**src/rtl/scratchpad_feature_pingpong.sv**
```systemverilog
// Double-buffered feature scratchpad: one bank fills by random or sliding-window
// writes while the other, committed bank is presented to the PE array.
module scratchpad_feature_pingpong #(
  parameter int unsigned TN            = 4,
  parameter int unsigned KERNEL_SIZE   = 5,
  parameter int unsigned FEATURE_WIDTH = 16,
  parameter int unsigned GROUP_AW      = 9,
  parameter int unsigned LINE_AW       = 4
) (
  input  logic                                      clk,
  input  logic                                      rst,
  input  logic                                      wr_valid,
  output logic                                      wr_ready,
  input  logic [GROUP_AW-1:0]                       wr_mem_group,
  input  logic [LINE_AW-1:0]                        wr_mem_line,
  input  logic                                      wr_shift,
  input  logic                                      wr_last,
  input  logic [FEATURE_WIDTH-1:0]                  wr_data,
  output logic                                      rd_valid,
  input  logic                                      rd_ready,
  output logic [TN*KERNEL_SIZE*FEATURE_WIDTH-1:0]   data_out,
  output logic [TN-1:0]                             group_full,
  output logic                                      err_addr
);

  localparam int unsigned CNT_W = 2;

  logic [FEATURE_WIDTH-1:0] mem [2][TN][KERNEL_SIZE];
  logic [KERNEL_SIZE-1:0]   bitmap [TN];
  logic                     wr_bank;
  logic                     rd_bank;
  logic [CNT_W-1:0]         full_cnt;
  logic [CNT_W-1:0]         full_cnt_next;

  logic wr_fire;
  logic commit;
  logic rel_fire;
  logic addr_bad;

  assign wr_ready = (full_cnt != CNT_W'(2));
  assign rd_valid = (full_cnt != CNT_W'(0));
  assign wr_fire  = wr_valid && wr_ready;
  assign commit   = wr_fire && wr_last;
  assign rel_fire = rd_valid && rd_ready;
  assign addr_bad = (wr_mem_group >= GROUP_AW'(TN)) ||
                    (!wr_shift && (wr_mem_line >= LINE_AW'(KERNEL_SIZE)));

  // Occupancy: a commit and a release in the same cycle cancel out.
  always_comb begin
    full_cnt_next = full_cnt;
    case ({commit, rel_fire})
      2'b10:   full_cnt_next = full_cnt + CNT_W'(1);
      2'b01:   full_cnt_next = full_cnt - CNT_W'(1);
      default: full_cnt_next = full_cnt;
    endcase
  end

  always_ff @(posedge clk) begin
    if (rst) begin
      wr_bank  <= 1'b0;
      rd_bank  <= 1'b0;
      full_cnt <= '0;
      err_addr <= 1'b0;
      for (int unsigned b = 0; b < 2; b++)
        for (int unsigned g = 0; g < TN; g++)
          for (int unsigned l = 0; l < KERNEL_SIZE; l++)
            mem[b][g][l] <= '0;
      for (int unsigned g = 0; g < TN; g++)
        bitmap[g] <= '0;
    end else begin
      full_cnt <= full_cnt_next;
      if (wr_fire && addr_bad)
        err_addr <= 1'b1;
      for (int unsigned g = 0; g < TN; g++) begin
        if (wr_fire && !addr_bad && (wr_mem_group == GROUP_AW'(g))) begin
          if (wr_shift) begin
            // Line 0 is the oldest entry; new data enters at the top.
            for (int unsigned l = 0; l + 1 < KERNEL_SIZE; l++)
              mem[wr_bank][g][l] <= mem[wr_bank][g][l+1];
            mem[wr_bank][g][KERNEL_SIZE-1] <= wr_data;
            bitmap[g] <= {1'b1, bitmap[g][KERNEL_SIZE-1:1]};
          end else begin
            for (int unsigned l = 0; l < KERNEL_SIZE; l++) begin
              if (wr_mem_line == LINE_AW'(l)) begin
                mem[wr_bank][g][l] <= wr_data;
                bitmap[g][l]       <= 1'b1;
              end
            end
          end
        end
      end
      // Commit overrides the bitmap update of its own beat; storage keeps it.
      if (commit) begin
        wr_bank <= ~wr_bank;
        for (int unsigned g = 0; g < TN; g++)
          bitmap[g] <= '0;
      end
      if (rel_fire)
        rd_bank <= ~rd_bank;
    end
  end

  always_comb begin
    group_full = '0;
    for (int unsigned g = 0; g < TN; g++)
      group_full[g] = &bitmap[g];
  end

  always_comb begin
    data_out = '0;
    if (rd_valid)
      for (int unsigned g = 0; g < TN; g++)
        for (int unsigned l = 0; l < KERNEL_SIZE; l++)
          data_out[(g*KERNEL_SIZE+l)*FEATURE_WIDTH +: FEATURE_WIDTH] = mem[rd_bank][g][l];
  end

endmodule

```
**config.mk**
```make
export PLATFORM = asap7
export DESIGN_NAME = scratchpad_feature_pingpong
export DESIGN_NICKNAME = d
export VERILOG_FILES = /design/src/rtl/scratchpad_feature_pingpong.sv
export SDC_FILE = /design/constraint.sdc
export NUM_CORES = 1
export LEC_CHECK = 0
export ABC_AREA = 1
export ABC_CLOCK_PERIOD_IN_PS = 490
export BUFFER_PORTS_ARGS = -buffer_cell BUFx2_ASAP7_75t_R
export CELL_PAD_IN_SITES_DETAIL_PLACEMENT = 1
export CELL_PAD_IN_SITES_GLOBAL_PLACEMENT = 2
export CORE_MARGIN = 1
export CORE_UTILIZATION = 35
export CORNER = TC
export DETAILED_ROUTE_END_ITERATION = 8
export HOLD_SLACK_MARGIN = 6.0
export PLACE_DENSITY = 0.72
export SYNTH_ARGS = -nofsm -noshare
export SYNTH_HDL_FRONTEND = slang
export SYNTH_SLANG_ARGS = --single-unit
```
**constraint.sdc**
```tcl
# times in ps, capacitances in fF
create_clock -name clk -period 490 [get_ports clk]
set_input_delay 73.5 -clock clk [delete_from_list [all_inputs] [get_ports clk]]
set_output_delay 73.5 -clock clk [all_outputs]
set_load 5 [all_outputs]
```
==> results of run 1 <==
==> where the power goes <==
group          switching (mW)  total [mW]  internal [mW]
clock network           0.617        1.32          0.704
registers              0.0114        1.64           1.63
logic                   0.362       0.524          0.162
==> cells in the mapped netlist (all sizes together) (65+ instances only) <==
library cell,instances,area [sq um]
OA21,65,6.634
DFFHQN,667,194.5
OAI21,346,40.36
INV,567,24.99
AO22,80,10.50
AND3,98,8.573
NAND3,166,26.75
NOR2,459,40.68
AND2,158,13.94
AO21,437,38.23
BUF,421,33.96
AO221,112,16.33
OA211,324,37.79
AOI21,99,11.55
NAND2,1003,92.76
==> cells by family after synthesis <==
family / after synthesis / share of synthesized area [%]
buffers and inverters: 988 / 9.763
flip-flops: 667 / 32.21
AND/OR/NAND/NOR: 1902 / 30.61
AO/OA/AOI/OAI: 1490 / 27.42
==> placed cells by master (no fill, tap or decap), types with 99 or more instances in the layout <==
cell type and instances:
AND2x2 156, NAND2x1 917, NAND3x1 165, BUFx2 366, BUFx3 138, NOR2x1 450
AO221x1 112, OAI21x1 346, OA211x2 324, DFFHQNx1 665, AOI21x1 99, AO21x1 433
INVx1 552
==> metrics by stage <==
step	instances	TNS [ps]	hold slack (ps)	power, mW
2_1_floorplan	5047	0	51.30	2.091
5_1_grt	5689	-46.03	17.26	3.564
6_report	5689	0	24.58	3.482
3_3_place_gp	5613	-107.2	52.36	2.209
3_5_place_dp	5613	-170.8	52.56	2.210
4_1_cts	5687	0	10.37	3.495
==> sequential cells by signal, indices dropped and copies added (netlist names), named ones only <==
register and cells:
bitmap 20, err_addr 1, full_cnt 2, mem 640, rd_bank 1, wr_bank 1
==> repair_timing <==
| item | 4_1_cts | 5_1_grt |
|---|---|---|
| pin swaps | 0 | 10 |
| resized for setup | 6 | 16 |
| setup endpoints to repair | 127 | 221 |
| hold endpoints to repair | 2 | 0 |
| setup buffers | 0 | 2 |
| hold buffers | 1 | 0 |
==> path summary, 6_finish.rpt <==
| path | end | depth (start not counted) |
|---|---|---|
| max | data_out[227] | 5 |
| min | mem[0][251] | 3 |
| max reg2reg | mem[1][76] | 14 |
| min reg2reg | mem[1][187] | 1 |
==> routing by layer <==
metal	vias to the layer above	wire length (microns)	global-route usage, %
M1	17080	-	-
M2	26850	8318	29.75
M3	2224	9127	23.49
M4	320	1448	2.304
M5	0	385	1.531
M6	0	0	0
M7	-	0	0
==> final cells by class <==
cell class / count / area (sq um)
Multi-Input combinational cell: 3392 / 350.4
Inverter: 567 / 25.12
Timing Repair Buffer: 607 / 55.02
Clock inverter: 10 / 1.035
Tap cell: 383 / 11.17
Clock buffer: 63 / 16.33
Fill cell: 10490 / 1060
Sequential cell: 667 / 194.6
==> tightest hold or removal path, delay by kind of cell <==
| kind | cells | cell delay (ps) |
|---|---|---|
| buffers and inverters | 1 | 26 |
| AND/OR/NAND/NOR | 1 | 25 |
| AO/OA/AOI/OAI | 1 | 9 |
==> metrics.md, run 1 <==
| Metric | Value |
|---|---|
| Placed inst area | 635.2 sq um |
| Die H | 43.53 microns |
| Core footprint | 1713 sq um |
| Reg2Reg Setup Slack | 24 ps |
| Final instance area | 653.6 sq um |
| Area growth from synthesis to layout | 8.256% |
| Fin util | 38.15% |
| CTS tree | done |
| Sequential-to-total area share from yosys stat | 32.21% |
| Die width | 43.53 microns |
| First-pass DRT Iterations | 4 |
| Clock sink total | 667 |
| Critical path buffers and inverters | 3 |
| CP top delay family | buffers and inverters |
| Number of synthesized register bits | 667 |
| Port bufs | 361 |
| Synth Flop Type | DFFHQNx1 |
| Clk slew on worst S/H paths | 17 ps |
| Final setup fails | 0 |
| Max Fclk | 2059 MHz |
| Max_slew headroom | 30.34% |
| Critical path startpoint | full_cnt[1] |
| Period utilization | 99.10% |
| HP Class | in -> reg |
| Fraction of layout cells with a size suffix above 1 | 25.33% |
| Worst vdd ir | 2537 uV |
| RSZ-0062 raised after global routing | true |
| Worst Hold Launch | wr_data[11] |
| Reg-to-reg startpoint | full_cnt[1] |
| Total Die Area | 1895 sq um |
| CTS Buf Count | 41 |
| Initial core utilization | 35.24% |
| DP HPWL | 13,650 microns |
| Root Buffer | BUFx8 |
| Wire per inst | 3.389 microns |
| Antenna viol nets, final | 0 |
| Total GRT Usage | 11.74% |
| Largest net degree at the start of global routing | 99 |
| Routability Congestion | 0.5778 |
| Post-synth ARST share | 0% |
| Crit path kind | reg -> out |
| CP endpoint kind | output pin |
| Cell Area, Synth | 603.8 sq um |
| Via density | 8.169 |
| Post-synthesis net count | 5,082 |
| Routed vias | 46,470 |
| Clk buf depth | 3 |
| Worst path slowest cell | OA211x2 |
| Worst slew pin tran | 222.9 ps |
| GR Overflow Total | 0 |
| Worst Slack Setup Final | 4.388 ps |
| Power Density | 5327 nW/um^2 |
| Vias in the first global route | 40,140 |
| # nets final | 5,311 |
| 1st-iter DRT viols | 979 |
| First-pass GRT wire length | 26,910 microns |
| Avg Cell Area, Syn | 0.1196 sq um |
| Syn Inst Count | 5,047 |
| N_diodes | 0 |
| Critical path data arrival time | 412 ps |
| Required time worst endpoint | 417 ps |
| Worst-skew pair later-pin latency | 102 ps |
| Outcome | finished, final reports clean |
| Max-slew violation count | 0 |
| H-Tree Depth | 2 |
| Total routed wirelength | 19,280 microns |
| Ys Warns | 1 |
| Min cycle time layout | 485.6 ps |
| Max-cap violations | 0 |
| Place WS | -9.748 ps |
| Drt drc | 0 |
| Worst path cell trace | AND2x2 -> INVx6 -> BUFx12f -> OA211x2 -> BUFx2 |
| Ports | 362 |
| Fin. Hold Viols | 0 |
| Startpoint Class | flop |
| Max Fanout on Critical Path | 62 |
| Leak | 653.6 nW |
| Site row count | 153 |
| CP peak stage delay | 68 ps |
| Setup Skew | 9.784 ps |
| Unique masters post-synth | 33 |
No activity file was read; power rests on OpenSTA's default activity.
==> run 2: changes to the inputs <==
--- a/config.mk
+++ b/config.mk
@@ -15,7 +15,7 @@
 export CORNER = TC
 export DETAILED_ROUTE_END_ITERATION = 8
 export HOLD_SLACK_MARGIN = 6.0
-export PLACE_DENSITY = 0.72
+export PLACE_DENSITY = 0.87
 export SYNTH_ARGS = -nofsm -noshare
 export SYNTH_HDL_FRONTEND = slang
 export SYNTH_SLANG_ARGS = --single-unit
==> metrics.md, run 2 (same netlist as run 1, synthesis figures left out) <==
| Metric | Value |
|---|---|
| Outcome | finished with violations |
| Failing checks | setup timing |
| Cts hold-fix bufs | 0 (-1) |
| Hold path cells | 3 (unchanged) |
| Max_slew headroom | 24.07% (-6.3 points) |
| Routability Congestion | 0.5973 (+3.4%) |
| H-Tree Depth | 2 (unchanged) |
| Setup Skew | 10.21 ps (+0.4230 ps) |
| Core footprint | 1713 sq um (unchanged) |
| TNS Setup | -413.4 ps (-413.4 ps) |
| First-pass DRT Iterations | 6 (+2) |
| Worst Hold Launch | rd_ready |
| Total GRT Usage | 11.47% (-0.27 points) |
| Crit path kind | reg -> out |
| Pwr Total | 3.443 mW (-1.1%) |
| DR WL M3 | 9160 microns (+0.36%) |
| Max FFs per register | 640 (unchanged) |
| GR Overflow Total | 0 (unchanged) |
| CTS tree | done |
| Die H | 43.53 microns (unchanged) |
| Clk slew on worst S/H paths | 18 ps (about the same) |
| Reg area | 194.6 sq um (about the same) |
| Clock sink total | 667 (unchanged) |
| Drt drc | 0 (unchanged) |
| Ports | 362 (unchanged) |
| Max Fanout on Critical Path | 58 (-6.5%) |
| Routed vias | 46,860 (+0.83%) |
| Fraction of layout cells with a size suffix above 1 | 25.36% (+0.033 points) |
| Initial core utilization | 35.24% (unchanged) |
| Top Layer Used | M7 |
| Period utilization | 103.0% (+3.9 points) |
| 1st-iter DRT viols | 1,041 (+6.3%) |
| Total Die Area | 1895 sq um (unchanged) |
| CTS Buf Count | 40 (-2.4%) |
| DP HPWL | 13,650 microns (about the same) |
| Vias in the first global route | 41,120 (+2.4%) |
| Max-slew violation count | 0 (unchanged) |
| Site row count | 153 (unchanged) |
| Worst vdd ir | 2680 uV (+5.6%) |
| Reg2Reg Setup Slack | 30 ps (+7 ps) |
| Largest net degree at the start of global routing | 93 (-6.1%) |
| Worst r2r path cells | 13 (-1) |
| Port bufs | 361 (unchanged) |
| Top Registers | mem (640), bitmap (20), full_cnt (2) |
| Worst slew pin tran | 243.0 ps (+20.06 ps) |
| CP endpoint kind | output pin |
| Required time worst endpoint | 417 ps (about the same) |
| Die width | 43.53 microns (unchanged) |
| Final setup fails | 40 (+40) |
| N_diodes | 0 (unchanged) |
| FILL cells | 10,390 (-0.92%) |
| Total routed wirelength | 18,840 microns (-2.3%) |
| Worst Slack Setup Final | -14.69 ps (-19.07 ps) |
| M4 WL | 1911 microns (+32%) |
| First-pass GRT wire length | 26,580 microns (-1.2%) |
| Via density | 8.235 (+0.81%) |
| Reg2reg end | mem[1][277] |
| Min cycle time layout | 504.7 ps (+19.07 ps) |
| Startpoint Class | flop |
| Top reg by flops | mem |
| Wire per inst | 3.310 microns (-2.3%) |
| Root Buffer | BUFx8 |
| Power Density | 5279 nW/um^2 (-0.91%) |
| Critical path data arrival time | 431 ps (+19 ps) |
| Reg-to-reg startpoint | full_cnt[0] |
| Commonest non-fill, non-tap cell in the layout | NAND2x1 |
| Clk buf depth | 3 (unchanged) |
| # nets final | 5,315 (+0.075%) |
| Max Fclk | 1981 MHz (-3.8%) |
| Area occupied by multi-input gates | 350.4 sq um (unchanged) |
| Leading cell types in the layout, fill and taps excluded | NAND2x1, DFFHQNx1, INVx1 |
| Area growth from synthesis to layout | 8.029% |
| HP Class | in -> reg |
| Antenna viol nets, final | 0 (unchanged) |
| Worst-skew pair later-pin latency | 103 ps (about the same) |
| Leak | 650.3 nW (-0.51%) |
| Max-cap violations | 0 (unchanged) |
| M2 WL | 7333 microns (-12%) |
| Fin. Hold Viols | 0 (unchanged) |
[run 2: cell types whose count changed in the layout (fill, tap and decap cells not counted), sizes merged]
cell     change
INV          -4
CKINVDC      -1
BUF          +6
[run 2: repair_timing]
item,4_1_cts,5_1_grt
setup buffers,0,4
gates resized for setup,0,4
setup endpoints to repair,0,79
[run 2: worst max path at each step]
stage	startpoint	end	slack, ps	depth (start not counted)
2_1_floorplan	full_cnt[0]	mem[1][245]	55	14
3_3_place_gp	wr_mem_line[3]	mem[1][277]	6	15
3_5_place_dp	wr_mem_group[5]	mem[1][279]	4	15
4_1_cts	full_cnt[0]	data_out[318]	1	5
5_1_grt	full_cnt[0]	data_out[40]	-33	5
6_report	full_cnt[0]	data_out[40]	-15	5
[run 2: routing by layer]
layer	track usage, %	up-vias
M1	-	17080
M2	27.24	26670
M3	23.73	2728
M4	2.954	372
M5	1.678	6
M6	0	2
M7	0.04357	-
[run 2: cell type report]
type,count,share of cell area [%]
inverters,567,3.847
flip-flops and latches,667,29.83
clock buffers,64,2.461
repair buffers,612,8.363
multi-input cells,3392,53.72
clock inverters,5,0.06706
well taps,383,1.712
[run 2: critical path, cell delays in order (launching register included)]
cell and delay, ps:
DFFHQNx2 71, AND2x2 32, INVx4 32, BUFx12f 41
OA211x2 71, BUFx2 32
[run 2: power by group]
part	internal, mW	leakage [nW]	switching [mW]
clock network	0.683	25.1	0.603
logic	0.160	478	0.358
registers	1.63	147	0.0122
total	2.47	650	0.973
[run 2: through the flow]
stage / instances / hold WS (ps) / utilization, % / area, sq um / worst slack (ps)
after global placement: 5617 / 52.40 / 37.08 / 635.2 / 6.481
after detailed placement: 5617 / 52.58 / 37.08 / 635.2 / 3.760
after global routing: 5690 / 6.865 / 38.07 / 652.2 / -32.81
final: 5690 / 15.72 / 38.07 / 652.2 / -14.69
after floorplan: 5047 / 51.30 / - / 603.8 / 54.75
after CTS: 5686 / 6.905 / 38.04 / 651.7 / 0.9688
==> run 3: changes to the inputs <==
--- a/config.mk
+++ b/config.mk
@@ -11,11 +11,11 @@
 export CELL_PAD_IN_SITES_DETAIL_PLACEMENT = 1
 export CELL_PAD_IN_SITES_GLOBAL_PLACEMENT = 2
 export CORE_MARGIN = 1
-export CORE_UTILIZATION = 35
+export CORE_UTILIZATION = 40
 export CORNER = TC
 export DETAILED_ROUTE_END_ITERATION = 8
 export HOLD_SLACK_MARGIN = 6.0
-export PLACE_DENSITY = 0.87
+export PLACE_DENSITY = 0.95
 export SYNTH_ARGS = -nofsm -noshare
 export SYNTH_HDL_FRONTEND = slang
 export SYNTH_SLANG_ARGS = --single-unit
==> metrics.md, run 3 (same netlist as run 1, synthesis figures left out) <==
| Metric | Value |
|---|---|
| Outcome | finished with violations |
| Failing checks | slew limit, setup timing |
| Final setup fails | 105 (+160%) |
| Max-slew violation count | 40 (+40) |
| Total routed wirelength | 18,290 microns (-2.9%) |
| Grt peak-use layer | M2 |
| M4 Usage GRT | 3.270% (+0.32 points) |
| Total GRT Usage | 12.69% (+1.2 points) |
| Fin. Hold Viols | 0 (unchanged) |
| Commonest non-fill, non-tap cell in the layout | NAND2x1 |
| Site row count | 143 (-6.5%) |
| GR Util M2 | 29.94% (+2.7 points) |
| Top Registers | mem (640), bitmap (20), full_cnt (2) |
| Ports | 362 (unchanged) |
| Initial core utilization | 40.33% (+5.1 points) |
| Top reg by flops | mem |
| Final instance area | 655.4 sq um (+0.48%) |
| First-pass GRT wire length | 25,920 microns (-2.5%) |
| Max FFs per register | 640 (unchanged) |
| Max-cap violations | 0 (unchanged) |
| HP Class | in -> reg |
| CP top delay family | compound AO/OA/AOI/OAI gates |
| Pwr Total | 3.539 mW (+2.8%) |
| GR Overflow Total | 0 (unchanged) |
| Worst Slack Setup Final | -71.03 ps (-56.34 ps) |
| M3 Usage GRT | 26.22% (+2.5 points) |
| First-pass DRT Iterations | 4 (-2) |
| Placed cell count | 5,605 (-0.21%) |
| Clock sink total | 667 (unchanged) |
| Power Density | 5399 nW/um^2 (+2.3%) |
| Reg2reg end | mem[0][150] |
| CTS tree | done |
| H-Tree Depth | 2 (unchanged) |
| Fin util | 43.78% (+5.7 points) |
| Root Buffer | BUFx8 |
| Wire per inst | 3.219 microns (-2.8%) |
| Place WS | -0.8312 ps (-4.591 ps) |
| DP HPWL | 13,250 microns (-2.9%) |
| Leading cell types in the layout, fill and taps excluded | NAND2x1, DFFHQNx1, INVx1 |
| 1st-iter DRT viols | 1,231 (+18%) |
| Hold path cells | 4 (+1) |
| Worst r2r path cells | 13 (unchanged) |
| TNS Setup | -2604 ps (-2191 ps) |
| Area growth from synthesis to layout | 8.549% |
| Setup Skew | 12.39 ps (+2.178 ps) |
| Core footprint | 1497 sq um (-13%) |
| Critical path buffers and inverters | 2 (-1) |
| Reg-to-reg startpoint | full_cnt[0] |
| Drt drc | 0 (unchanged) |
| Via density | 8.264 (+0.35%) |
| Max Fanout on Critical Path | 115 (+98%) |
| Hold WS | 27.89 ps (+12.17 ps) |
| CTS Buf Count | 40 (unchanged) |
| Reg2Reg Setup Slack | 30 ps (about the same) |
| Clk slew on worst S/H paths | 17 ps (about the same) |
| Critical path data arrival time | 488 ps (+56 ps) |
| Worst path cell trace | BUFx10 -> OA211x2 -> BUFx2 |
| # nets final | 5,327 (+0.23%) |
| FILL cells | 9,622 (-7.4%) |
| Largest net degree at the start of global routing | 167 (+80%) |
| Worst-skew pair later-pin latency | 104 ps (about the same) |
| Max Fclk | 1782 MHz (-10%) |
| Crit path kind | reg -> out |
| Startpoint Class | flop |
| Min cycle time layout | 561.0 ps (+56.34 ps) |
| Final cell count without fillers | 5,680 (-0.18%) |
| Total Die Area | 1669 sq um (-12%) |
| Period utilization | 114.5% (+11 points) |
| Clk buf depth | 3 (unchanged) |
| CP peak stage delay | 101 ps (+30 ps) |
| Required time worst endpoint | 417 ps (about the same) |
| Die H | 40.85 microns (-6.2%) |
| N_diodes | 0 (unchanged) |
| Worst vdd ir | 3026 uV (+13%) |
| Max_slew headroom | -17.57% (-42 points) |
| Worst slew pin tran | 376.2 ps (+133.2 ps) |
| Reg area | 194.6 sq um (unchanged) |
| Routed vias | 46,940 (+0.17%) |
| Fraction of layout cells with a size suffix above 1 | 25.57% (+0.21 points) |
| RSZ-0062 raised after global routing | false |
| Routability Congestion | 0.6000 (+0.45%) |
| Port bufs | 361 (unchanged) |
| Leak | 657.4 nW (+1.1%) |
| CP endpoint kind | output pin |
| Worst Hold Launch | rd_ready |
| Placed inst area | 636.1 sq um (+0.14%) |
| Area occupied by multi-input gates | 350.4 sq um (unchanged) |
| Vias in the first global route | 41,400 (+0.68%) |
| Die width | 40.85 microns (-6.2%) |
| Worst path slowest cell | OA211x2 |
| Antenna viol nets, final | 0 (unchanged) |
run 3: cell types whose count changed in the layout (fill, tap and decap cells not counted), sizes merged:
cell	delta
BUF	+8
INV	+4
CKINVDC	+3
run 3: worst min-delay path, stage by stage:
cell     delay (ps)
BUFx2            16
BUFx2            22
AOI21x1          12
OA21x2           23
run 3: worst max path at each step:
stage | start | to | cells past startpoint
after CTS | full_cnt[0] | data_out[142] | 6
final | flop | data_out[121] | 3
after detailed placement | wr_mem_group[6] | bitmap[0][1] | 15
after global placement | wr_mem_group[5] | bitmap[0][2] | 15
after global routing | full_cnt[0] | data_out[277] | 5
after floorplan | full_cnt[0] | mem[1][245] | 14
run 3: power breakdown:
group          internal (mW)  total, mW  switching [mW]
clock network          0.745       1.38           0.634
logic                  0.165      0.523           0.357
registers               1.62       1.64          0.0123
run 3: layer usage:
metal,up-vias,routed length [microns]
M1,17110,-
M2,26650,6780
M3,2784,8977
M4,393,2057
M5,4,468
M6,0,0
M7,-,0
run 3: area by class of cell:
type / instances / area share (%)
clock buffer: 60 / 2.572
timing repair buffer: 624 / 8.541
clock inverter: 12 / 0.3137
sequential: 667 / 29.69
tap: 358 / 1.593
multi-input combinational: 3392 / 53.46
inverter: 567 / 3.831
run 3: timing repair:
action                                 4_1_cts  5_1_grt
gates resized for setup                      2        1
pin swaps                                    0       18
endpoints found under the hold margin        2        0
hold buffers                                 1        0
setup endpoints to repair                   31      136
gates cloned                                 0        1
setup buffers                                0        1
